[config.mk]
export PLATFORM = asap7
export DESIGN_NAME = display_scan_ctrl
export DESIGN_NICKNAME = d
export VERILOG_FILES = /design/src/rtl/display_scan_ctrl.sv
export SDC_FILE = /design/constraint.sdc
export NUM_CORES = 1
export LEC_CHECK = 0
export BUFFER_PORTS_ARGS = -buffer_cell BUFx2_ASAP7_75t_R
export CORE_AREA = 1 1 12.6 15.1
export CORNER = WC
export DETAILED_ROUTE_END_ITERATION = 8
export DIE_AREA = 0 0 13.6 16.1
export SYNTH_ARGS = -nofsm -noshare
export SYNTH_HDL_FRONTEND = slang
export SYNTH_SLANG_ARGS = --single-unit
[constraint.sdc]
# times in ps, capacitances in fF
create_clock -name clk -period 685 [get_ports clk]
set_clock_uncertainty 5 [all_clocks]
set_input_delay 34.25 -clock clk [delete_from_list [all_inputs] [get_ports clk]]
set_output_delay 34.25 -clock clk [all_outputs]
set_load 10 [all_outputs]
[src/rtl/display_scan_ctrl.sv]
// display_scan_ctrl: binary -> 4-digit BCD via an iterative shift-add-3
// engine, plus a free-running time-multiplexed scan of the four 7-segment
// digits. seg is active-low, ordered {a,b,c,d,e,f,g} from MSB to LSB.
module display_scan_ctrl #(
  parameter int N_in     = 10,
  parameter int SCAN_DIV = 50000,
  parameter bit BLANK_LZ = 1'b1
) (
  input  logic            clk,
  input  logic            rst,
  input  logic            load,
  input  logic [N_in-1:0] bin_in,
  output logic            busy,
  output logic            done,
  output logic            ovf,
  output logic [15:0]     digits,
  output logic [3:0]      an,
  output logic [6:0]      seg
);

  localparam logic [1:0]  ST_IDLE = 2'd0;
  localparam logic [1:0]  ST_CONV = 2'd1;
  localparam logic [1:0]  ST_DONE = 2'd2;
  localparam logic [31:0] CLAMP   = 32'd9999;
  localparam int          PRE_W   = (SCAN_DIV > 2) ? $clog2(SCAN_DIV) : 1;

  logic [1:0]      state_q, state_d;
  logic [3:0]      cnt_q, cnt_d;
  logic [N_in-1:0] op_q, op_d;
  logic [15:0]     bcd_q, bcd_d, bcd_adj;
  logic            ovfp_q, ovfp_d;
  logic [15:0]     digits_q, digits_d;
  logic            ovf_q, ovf_d;
  logic            done_q, done_d;

  logic [PRE_W-1:0] presc_q, presc_d;
  logic [1:0]       idx_q, idx_d;
  logic [3:0]       an_q, an_d;
  logic [6:0]       seg_q, seg_d;
  logic             wrap;
  logic [3:0]       nib;
  logic [3:0]       lz;

  function automatic logic [15:0] add3(input logic [15:0] v);
    logic [15:0] r;
    for (int i = 0; i < 4; i++) begin
      r[4*i +: 4] = (v[4*i +: 4] >= 4'd5) ? v[4*i +: 4] + 4'd3 : v[4*i +: 4];
    end
    return r;
  endfunction

  function automatic logic [6:0] glyph(input logic [3:0] d);
    case (d)
      4'd0:    glyph = 7'b0000001;
      4'd1:    glyph = 7'b1001111;
      4'd2:    glyph = 7'b0010010;
      4'd3:    glyph = 7'b0000110;
      4'd4:    glyph = 7'b1001100;
      4'd5:    glyph = 7'b0100100;
      4'd6:    glyph = 7'b0100000;
      4'd7:    glyph = 7'b0001111;
      4'd8:    glyph = 7'b0000000;
      4'd9:    glyph = 7'b0000100;
      default: glyph = 7'b1111111;
    endcase
  endfunction

  assign bcd_adj = add3(bcd_q);

  // Conversion FSM next-state: capture/clamp, shift-add-3 per bit, publish.
  always_comb begin
    state_d  = state_q;
    cnt_d    = cnt_q;
    op_d     = op_q;
    bcd_d    = bcd_q;
    ovfp_d   = ovfp_q;
    digits_d = digits_q;
    ovf_d    = ovf_q;
    done_d   = 1'b0;
    case (state_q)
      ST_IDLE: begin
        if (load) begin
          bcd_d   = '0;
          cnt_d   = 4'(N_in - 1);
          state_d = ST_CONV;
          if (32'(bin_in) > CLAMP) begin
            op_d   = CLAMP[N_in-1:0];
            ovfp_d = 1'b1;
          end else begin
            op_d   = bin_in;
            ovfp_d = 1'b0;
          end
        end
      end
      ST_CONV: begin
        bcd_d = (bcd_adj << 1) | {15'b0, op_q[N_in-1]};
        op_d  = op_q << 1;
        cnt_d = cnt_q - 4'd1;
        if (cnt_q == 4'd0) state_d = ST_DONE;
      end
      ST_DONE: begin
        digits_d = bcd_q;
        ovf_d    = ovfp_q;
        done_d   = 1'b1;
        state_d  = ST_IDLE;
      end
      default: state_d = ST_IDLE;
    endcase
  end

  // Control and published-result registers; reset aborts any conversion.
  always_ff @(posedge clk or negedge rst) begin
    if (!rst) begin
      state_q  <= ST_IDLE;
      cnt_q    <= '0;
      ovfp_q   <= 1'b0;
      digits_q <= '0;
      ovf_q    <= 1'b0;
      done_q   <= 1'b0;
    end else begin
      state_q  <= state_d;
      cnt_q    <= cnt_d;
      ovfp_q   <= ovfp_d;
      digits_q <= digits_d;
      ovf_q    <= ovf_d;
      done_q   <= done_d;
    end
  end

  // Datapath shift registers; always loaded in IDLE before use, so no reset.
  always_ff @(posedge clk) begin
    op_q  <= op_d;
    bcd_q <= bcd_d;
  end

  // Scan next-state: prescaler, digit index, leading-zero blanking, decode.
  always_comb begin
    wrap    = (presc_q == PRE_W'(SCAN_DIV - 1));
    presc_d = wrap ? '0 : presc_q + 1'b1;
    idx_d   = wrap ? idx_q + 2'd1 : idx_q;
    lz[3]   = (digits_q[15:12] == 4'd0);
    lz[2]   = lz[3] && (digits_q[11:8] == 4'd0);
    lz[1]   = lz[2] && (digits_q[7:4] == 4'd0);
    lz[0]   = 1'b0;
    case (idx_d)
      2'd0:    nib = digits_q[3:0];
      2'd1:    nib = digits_q[7:4];
      2'd2:    nib = digits_q[11:8];
      default: nib = digits_q[15:12];
    endcase
    an_d  = ~(4'b0001 << idx_d);
    seg_d = (BLANK_LZ && lz[idx_d]) ? 7'b1111111 : glyph(nib);
  end

  // Scan registers: an and seg update together so they are never skewed.
  always_ff @(posedge clk or negedge rst) begin
    if (!rst) begin
      presc_q <= '0;
      idx_q   <= 2'd0;
      an_q    <= 4'b1110;
      seg_q   <= 7'b0000001;
    end else begin
      presc_q <= presc_d;
      idx_q   <= idx_d;
      an_q    <= an_d;
      seg_q   <= seg_d;
    end
  end

  assign busy   = (state_q == ST_CONV);
  assign done   = done_q;
  assign ovf    = ovf_q;
  assign digits = digits_q;
  assign an     = an_q;
  assign seg    = seg_q;

endmodule

==> results of run 1 <==
## layer usage
metal / global-route usage, % / part of all wire (%) / vias up
M7: 0 / 0 / -
M6: 0 / 0 / 0
M5: 1.93 / 2.8 / 0
M4: 2.02 / 5.6 / 32
M3: 12.8 / 54 / 111
M2: 11.7 / 38 / 2106
M1: - / - / 1523
## critical path, stage by stage, from the launching register on
cell         delay (ps)
DFFASRHQNx1         112
OR4x2                92
OR4x1                82
OR3x1                67
OR3x1                59
OR2x2                46
OR3x1                62
XOR2x2               57
AND2x2               28
## final cells by class
| class | count | area [um2] | area share (%) |
|---|---|---|---|
| timing repair buffer | 66 | 4.88 | 7.16 |
| tap | 102 | 2.97 | 4.36 |
| tie | 53 | 2.32 | 3.40 |
| clock buffer | 16 | 2.26 | 3.31 |
| sequential | 78 | 27.3 | 40.0 |
| multi-input combinational | 250 | 26.2 | 38.4 |
| inverter | 50 | 2.25 | 3.29 |
## flip-flops by register name, indices dropped and copies added (netlist names)
signal and cells:
op_q 10, digits 16, presc_q 16, done 1, seg 7, an 4
state_q 2, idx_q 2, bcd_q 16, cnt_q 4
## final timing paths
check	end	startpoint	depth (start not counted)	slack, ps
worst max-delay path	presc_q[14]	presc_q[2]	8	45
max in group asynchronous	seg[0]	rst	5	569
min in group asynchronous	presc_q[9]	rst	5	25
worst min register to register	op_q[5]	op_q[5]	1	72
worst min-delay path	op_q[0]	load	4	20
worst max register to register	presc_q[14]	presc_q[2]	8	45
## placed cells by master (no fill, tap or decap), types with 13 or more instances in the layout
| cell type | instances |
|---|---|
| AO21x1 | 27 |
| INVx1 | 48 |
| AOI21x1 | 13 |
| OA211x2 | 14 |
| TIEHIx1 | 52 |
| NAND2x1 | 43 |
| DFFHQNx1 | 26 |
| BUFx2 | 65 |
| DFFASRHQNx1 | 52 |
| OAI21x1 | 13 |
| OA21x2 | 26 |
| OR3x1 | 20 |
## cell families (layout without fill, tap and decap cells)
group                      after synthesis  count (layout)  synth area share [%]
AOI/OAI and AO/OA                      116             116                  22.3
buffers and inverters                   81             132                  7.78
and+or+nand+nor                        119             119                  18.7
DFF                                     78              78                  47.0
xor gates and xnor gates                14              14                  3.89
other                                    2              53                 0.151
adders and majority gates                1               1                 0.226
## power breakdown
group	switching, W	internal, W
sequential	0.0000352	0.000150
combinational	0.000142	0.000107
clock	0.0000345	0.0000490
## per-stage QoR
stage / cell area, um2 / hold slack (ps)
finish: 68.2 / 19.9
global placement: 64.8 / 50.8
global route: 68.2 / 12.6
floorplan: 60.3 / -13.6
CTS: 68.1 / 2.14
detailed placement: 64.8 / 50.9
==> results.md, run 1 <==
- Worst Hold Class: primary input to flip-flop
- Initial core utilization: 36.5%
- Inst Count DP: 584
- FF+latch count, synth: 78
- Synth warn: 1
- Core Rows: 51
- Final min period: 640 ps
- Fin nets: 521
- Cell Area, Synth: 58.1 um2
- Input/output buffers: 41
- Critical path fanouts, max: 6
- Netlist cell types: 39
- Sequential area share after synthesis: 47.0%
- 1st-iter DRT viols: 58
- CP Data Arrival Time: 699 ps
- Least-Margin Pin Slew: 178 ps
- Worst skew pair latency: 92 ps
- Mean post-synth cell area: 0.141 um2
- PwrDens: 7590 nW/um2
- Tcrit/Tclk final: 93.5%
- CTS resizes: 0
- Slew Viols, Final: 0
- Fraction of layout instances using a drive strength above 1: 31.6%
- All-Layer GR Usage: 5.86%
- CTS Hold Bufs: 14
- Worst Setup End Kind: flip-flop
- Vias in the first global route: 3646
- Fill count: 833
- Max-slew headroom: 44.3%
- Largest net degree at the start of global routing: 38
- RSZ-0062 raised after global routing: false
- Synth top area cells: DFFASRHQNx1 (34%), DFFHQNx1 (13%), NAND2x1 (6.5%), OA21x2 (4.6%), AO21x1 (4.1%)
- Ys async rst share: 66.7%
- M2 WL: 377 um
- Drt pass-1 iters: 3
- Cell Count, Final, Fillers Out: 615
- Number of remaining DRC errors: 0
- Max clock buf depth: 2
- Vias: 3772
- Worst-path clk slew: 34 ps
- Post-synth top flop: DFFASRHQNx1
- Leak: 690 nW
- Yosys top cell by area: DFFASRHQNx1
- Clock sinks: 78
- M3 wire length: 538 um
- Setup Buffers After CTS: 0
- Worst slack, placed: 51.4 ps
- # H-tree levels: 3
- Design Power: 0.000518 W
- Final Util: 42.8%
- Cells after Synth: 411
- Routed Wire Length: 1.00 mm
- M4 wire length: 56 um
- Critical path startpoint category: flip-flop
- Max-cap viol count: 0
- Synth top area share: 33.9%
- First-pass GRT wire length: 1.65 mm
- Antenna Cells: 0
- Die Wd: 13.6 um
- Total negative slack: 0 ps
- CTS tree: done
- GP Congestion: 0.526
- P&R area growth vs syn: 17.3%
- Grt total ovfl: 0
- Outcome: complete, no violations
- VDD IR-drop max: 1.64 mV
- F_max: 1560 MHz
- HPWL after detailed placement: 766 um
- DR WL/cell: 1.63 um
- Vias per cell: 6.13
- Final hold vios: 0
- IO Pins: 43
- Most common cell in the synthesized netlist: DFFASRHQNx1
- Root buffer cell: BUFx4
- Setup Viol. Count Final: 0
- Setup ws final: 44.8 ps
- CTS Buf Count: 9
- Post-DRT Antenna Nets: 0
- CP Data Required Time: 744 ps
- Die height: 16.1 um
- Post-synth top cells: DFFASRHQNx1 (52), INVx1 (48), NAND2x1 (43)
- Critical path type: flip-flop to flip-flop
- CORE AREA: 159 um2
- Die footprint: 219 um2
(Power assumes the default switching activity.)
==> run 2: changes to the inputs <==
--- a/config.mk
+++ b/config.mk
@@ -6,10 +6,14 @@
 export NUM_CORES = 1
 export LEC_CHECK = 0
 export BUFFER_PORTS_ARGS = -buffer_cell BUFx2_ASAP7_75t_R
+export CELL_PAD_IN_SITES_DETAIL_PLACEMENT = 1
+export CELL_PAD_IN_SITES_GLOBAL_PLACEMENT = 2
 export CORE_AREA = 1 1 12.6 15.1
 export CORNER = WC
 export DETAILED_ROUTE_END_ITERATION = 8
 export DIE_AREA = 0 0 13.6 16.1
+export PLACE_DENSITY_LB_ADDON = 0.1
+export RECOVER_POWER = 25
 export SYNTH_ARGS = -nofsm -noshare
 export SYNTH_HDL_FRONTEND = slang
 export SYNTH_SLANG_ARGS = --single-unit
==> run 2 against run 1 <==
Effect of this change:
- sequential cell count did not move
- combinational power barely moved
- highest routed layer unchanged
- final cell count fell by 0.49%
==> results.md, run 2 (same netlist as run 1, synthesis figures left out) <==
- Worst-path clk slew: 37 ps
- Routed Wire Length: 1.11 mm
- Final Cell Area: 67.4 um2
- PwrDens: 7500 nW/um2
- RSZ-0062 raised after global routing: false
- Final min period: 645 ps
- Setup Buffers After CTS: 0
- Initial core utilization: 36.5%
- Core Rows: 51
- Max clock buf depth: 2
- Total negative slack: 0 ps
- Setup Viol. Count Final: 0
- Max-cap viol count: 0
- Max-slew headroom: 20.8%
- Root buffer cell: BUFx4
- Slew Viols, Final: 0
- Worst Setup End Kind: flip-flop
- HPWL after detailed placement: 821 um
- Critical path startpoint category: flip-flop
- GP Congestion: 0.521
- Worst Hold Class: primary input to async pin
- Outcome: complete, no violations
- Most common cell after layout, fill and taps aside: BUFx2
- Inst Count DP: 582
- Fill count: 1012
- Die Wd: 13.6 um
- VDD IR-drop max: 1.46 mV
- Cell Count, Final, Fillers Out: 612
- # H-tree levels: 3
- Critical path buffers and inverters: 0
- CTS Buf Count: 9
- Cell mode on critical path: OR3x1
- Antenna Cells: 0
- Critical path fanouts, max: 6
- DR WL/cell: 1.81 um
- Input/output buffers: 41
- Clock sinks: 78
- Final Util: 42.4%
- P&R area growth vs syn: 16.1%
- Sequential cell area: 27.3 um2
- Post-DRT Antenna Nets: 0
- Fin nets: 518
- Vias in the first global route: 3839
- Die footprint: 219 um2
- First-pass GRT wire length: 1.86 mm
- Slowest CP cell: DFFASRHQNx1
- Largest net degree at the start of global routing: 36
- Final hold vios: 0
- CP peak stage delay: 112 ps
- CP Data Arrival Time: 704 ps
- Crit-path cells: OR4x2 > OR4x1 > OR3x1 > OR3x1 > OR2x2 > OR3x1 > XOR2x2 > AND2x2
- IO Pins: 43
- Die height: 16.1 um
- Grt total ovfl: 0
- Tcrit/Tclk final: 94.2%
- Drt pass-1 iters: 2
- Vias: 3824
- Worst skew pair latency: 93 ps
- Hold slack: 15.6 ps
- CP delay by family, top: simple AND/OR/NAND/NOR gates
- Leak: 673 nW
- F_max: 1550 MHz
- Fraction of layout instances using a drive strength above 1: 31.2%
- Number of remaining DRC errors: 0
- Most frequent cells in the layout: BUFx2 (64), DFFASRHQNx1 (52), TIEHIx1 (52)
- DP Area: 64.6 um2
- All-Layer GR Usage: 6.66%
- Multi-input logic area: 26.2 um2
- CTS tree: done
- Least-Margin Pin Slew: 254 ps
- Critical path type: flip-flop to flip-flop
- CORE AREA: 159 um2
- Vias per cell: 6.25
- CP Data Required Time: 744 ps
- 1st-iter DRT viols: 89
-- run 2: changes by cell type in the layout (fill, tap and decap cells not counted), sizes merged --
cell  change
INV       +2
BUF       -5
-- run 2: per-layer routing --
layer | global-route usage, % | wire length [um]
M2 | 13.8 | 434
M3 | 14.4 | 593
M4 | 1.63 | 42
M5 | 2.58 | 38
M6 | 0 | 0
M7 | 0 | 0
-- run 2: per-stage QoR --
step | total power, W | worst slack, ps
floorplan | 0.000414 | 57.1
global route | 0.000527 | 22.5
global placement | 0.000437 | 55.0
finish | 0.000505 | 39.9
detailed placement | 0.000440 | 47.1
CTS | 0.000511 | 40.1
-- run 2: power breakdown --
group	internal, W	switching (W)
Sequential	0.000149	0.0000351
Clock	0.0000350	0.0000361
Combinational	0.000107	0.000143
-- run 2: area by class of cell --
class                   instances  area share [%]
clock buffers                  14            2.44
clock inverters                 2           0.216
tie cells                      53            3.44
well taps                     102            4.41
flip-flops and latches         78            40.5
repair buffers                 63            6.83
inverters                      50            3.33
multi-input cells             250            38.9
-- run 2: path summary, 6_finish.rpt --
check,startpoint,end,slack [ps],cells past startpoint
hold / removal,rst,presc_q[11],16,4
hold reg to reg,op_q[1],op_q[1],72,1
setup reg to reg,presc_q[2],presc_q[14],40,8
setup / recovery,presc_q[2],presc_q[14],40,8
min in group clk,load,op_q[0],21,4
max in group asynchronous,rst,an[2],507,4
-- run 2: worst register-to-register path: cells and delay by family (launching register included) --
family        cells  stage delay [ps]
flops             1              112
simple gates      7              442
xor+xnor          1               57
-- run 2: what timing repair did --
action                     4_1_cts  5_1_grt
hold endpoints to repair        27        0
resized for setup                0        0
setup endpoints to repair        0        0
hold buffers                    14        0
==> run 3: changes to the inputs <==
--- a/config.mk
+++ b/config.mk
@@ -6,12 +6,13 @@
 export NUM_CORES = 1
 export LEC_CHECK = 0
 export BUFFER_PORTS_ARGS = -buffer_cell BUFx2_ASAP7_75t_R
+export CAP_MARGIN = 15
 export CELL_PAD_IN_SITES_DETAIL_PLACEMENT = 1
 export CELL_PAD_IN_SITES_GLOBAL_PLACEMENT = 2
-export CORE_AREA = 1 1 12.6 15.1
+export CORE_AREA = 1 1 12.7 15.3
 export CORNER = WC
 export DETAILED_ROUTE_END_ITERATION = 8
-export DIE_AREA = 0 0 13.6 16.1
+export DIE_AREA = 0 0 13.7 16.3
 export PLACE_DENSITY_LB_ADDON = 0.1
 export RECOVER_POWER = 25
 export SYNTH_ARGS = -nofsm -noshare
==> constraint.sdc (replaced) <==
# times in ps, capacitances in fF
create_clock -name clk -period 580 [get_ports clk]
set_clock_uncertainty 5 [all_clocks]
set_input_delay 29 -clock clk [delete_from_list [all_inputs] [get_ports clk]]
set_output_delay 29 -clock clk [all_outputs]
set_load 10 [all_outputs]
==> run 3 against run 2 <==
Effect of this change:
- power is 18% higher
- first-iteration DRC count up 6.7%
- clock power rose by 7.7%
- non-clock buffer count is 34 higher
- critical path type unchanged
==> results.md, run 3 (same netlist as run 1, synthesis figures left out) <==
- Outcome: complete, no violations
- Core Rows: 52
- First-pass GRT wire length: 1.86 mm
- Worst skew pair latency: 93 ps
- Tcrit/Tclk final: 99.3%
- Cell Count, Final, Fillers Out: 647
- Routed Wire Length: 1.14 mm
- Slowest CP cell: DFFASRHQNx1
- CP delay by family, top: simple AND/OR/NAND/NOR gates
- 1st-iter DRT viols: 95
- Fraction of layout instances using a drive strength above 1: 35.5%
- Crit-path cells: OR4x2 > OR3x1 > OR3x2 > BUFx3 > AND3x1 > AO221x1 > BUFx3 > AO21x1 > AO221x1
- P&R area growth vs syn: 20.2%
- Sequential cell area: 27.3 um2
- Input/output buffers: 41
- Hold slack: 14.2 ps
- PwrDens: 8550 nW/um2
- Design Power: 0.000597 W
- Least-Margin Pin Slew: 229 ps
- CP Data Arrival Time: 657 ps
- Critical path fanouts, max: 4
- Worst-path clk slew: 36 ps
- Vias per cell: 6.08
- Die footprint: 223 um2
- Critical path startpoint category: flip-flop
- Final min period: 576 ps
- Critical path type: flip-flop to flip-flop
- Antenna Cells: 0
- CORE AREA: 164 um2
- Max clock buf depth: 2
- Max-cap viol count: 0
- Leak: 729 nW
- Grt total ovfl: 0
- VDD IR-drop max: 1.50 mV
- GP Congestion: 0.525
- CP Data Required Time: 661 ps
- Most common cell after layout, fill and taps aside: BUFx2
- Final hold vios: 0
- Drt pass-1 iters: 3
- Slew Viols, Final: 0
- Clock sinks: 78
- Max-slew headroom: 28.5%
- Vias in the first global route: 3826
- Inst Count DP: 607
- Die Wd: 13.7 um
- M2 WL: 457 um
- Worst Hold Class: primary input to async pin
- Fill count: 1052
- Setup Viol. Count Final: 0
- F_max: 1740 MHz
- Setup ws final: 4.29 ps
- Critical path buffers and inverters: 2
- Initial core utilization: 35.5%
- Worst Setup End Kind: flip-flop
- CTS tree: done
- Post-DRT Antenna Nets: 0
- Most frequent cells in the layout: BUFx2 (90), DFFASRHQNx1 (52), TIEHIx1 (52)
- CTS Buf Count: 9
- Die height: 16.3 um
- Fin nets: 552
- HPWL after detailed placement: 856 um
- M4 wire length: 39 um
- # H-tree levels: 3
- M3 wire length: 606 um
- Root buffer cell: BUFx4
- Number of remaining DRC errors: 0
- DR WL/cell: 1.76 um
- Largest net degree at the start of global routing: 35
- Vias: 3934
- All-Layer GR Usage: 6.48%
- IO Pins: 43
- CP peak stage delay: 98 ps
- Multi-input logic area: 26.2 um2
- Worst slack, placed: -3.32 ps
- RSZ-0062 raised after global routing: true
## run 3: changes by cell type in the layout (fill, tap and decap cells not counted), sizes merged
cell,change
BUF,+34
INV,-1
## run 3: tightest hold or removal path, delay by kind of cell
family	cells	cell delay, ps
buffers and inverters	4	136
## run 3: timing repair
item / 4_1_cts / 5_1_grt
gates resized for setup: 2 / 1
hold buffers: 14 / 0
pin swaps: 2 / 7
hold endpoints to repair: 29 / 0
setup endpoints to repair: 4 / 7
setup buffers: 3 / 8
## run 3: metal layers
metal,GRT usage (%),part of all wire (%)
M2,13.2,40
M3,14.2,53
M4,1.80,3.4
M5,2.23,3.0
M6,0,0
M7,0,0
## run 3: worst paths after layout
path / startpoint / to / slack, ps / depth (start not counted)
min: rst / presc_q[11] / 14 / 4
max reg2reg: presc_q[2] / seg[1] / 4 / 9
min in group clk: load / op_q[0] / 16 / 4
min reg2reg: op_q[6] / op_q[6] / 72 / 1
max: presc_q[2] / seg[1] / 4 / 9
max in group asynchronous: rst / digits[3] / 469 / 4
## run 3: report_power, final
group          internal (W)  switching, W  total [W]  leakage (nW)
clock             0.0000354     0.0000412  0.0000766          25.1
combinational      0.000131      0.000171   0.000302           514
sequential         0.000177     0.0000412   0.000218           190
total              0.000343      0.000253   0.000597           729
## run 3: final cells by class
type,count,share of cell area (%)
Clock buffer,14,2.11
Timing Repair Buffer,97,10.3
Sequential cell,78,39.1
Clock inverter,1,0.104
Inverter,50,3.22
Tie cell,53,3.32
Tap cell,104,4.34
Multi-Input combinational cell,250,37.5
## run 3: through the flow
step / setup TNS [ps] / instance area (um2) / util (%)
after floorplan: -139 / 60.5 / -
after global placement: 0 / 66.4 / 40.5
after detailed placement: -6.77 / 66.4 / 40.5
after CTS: 0 / 69.2 / 42.3
after global routing: -24.0 / 69.8 / 42.6
final: 0 / 69.8 / 42.6
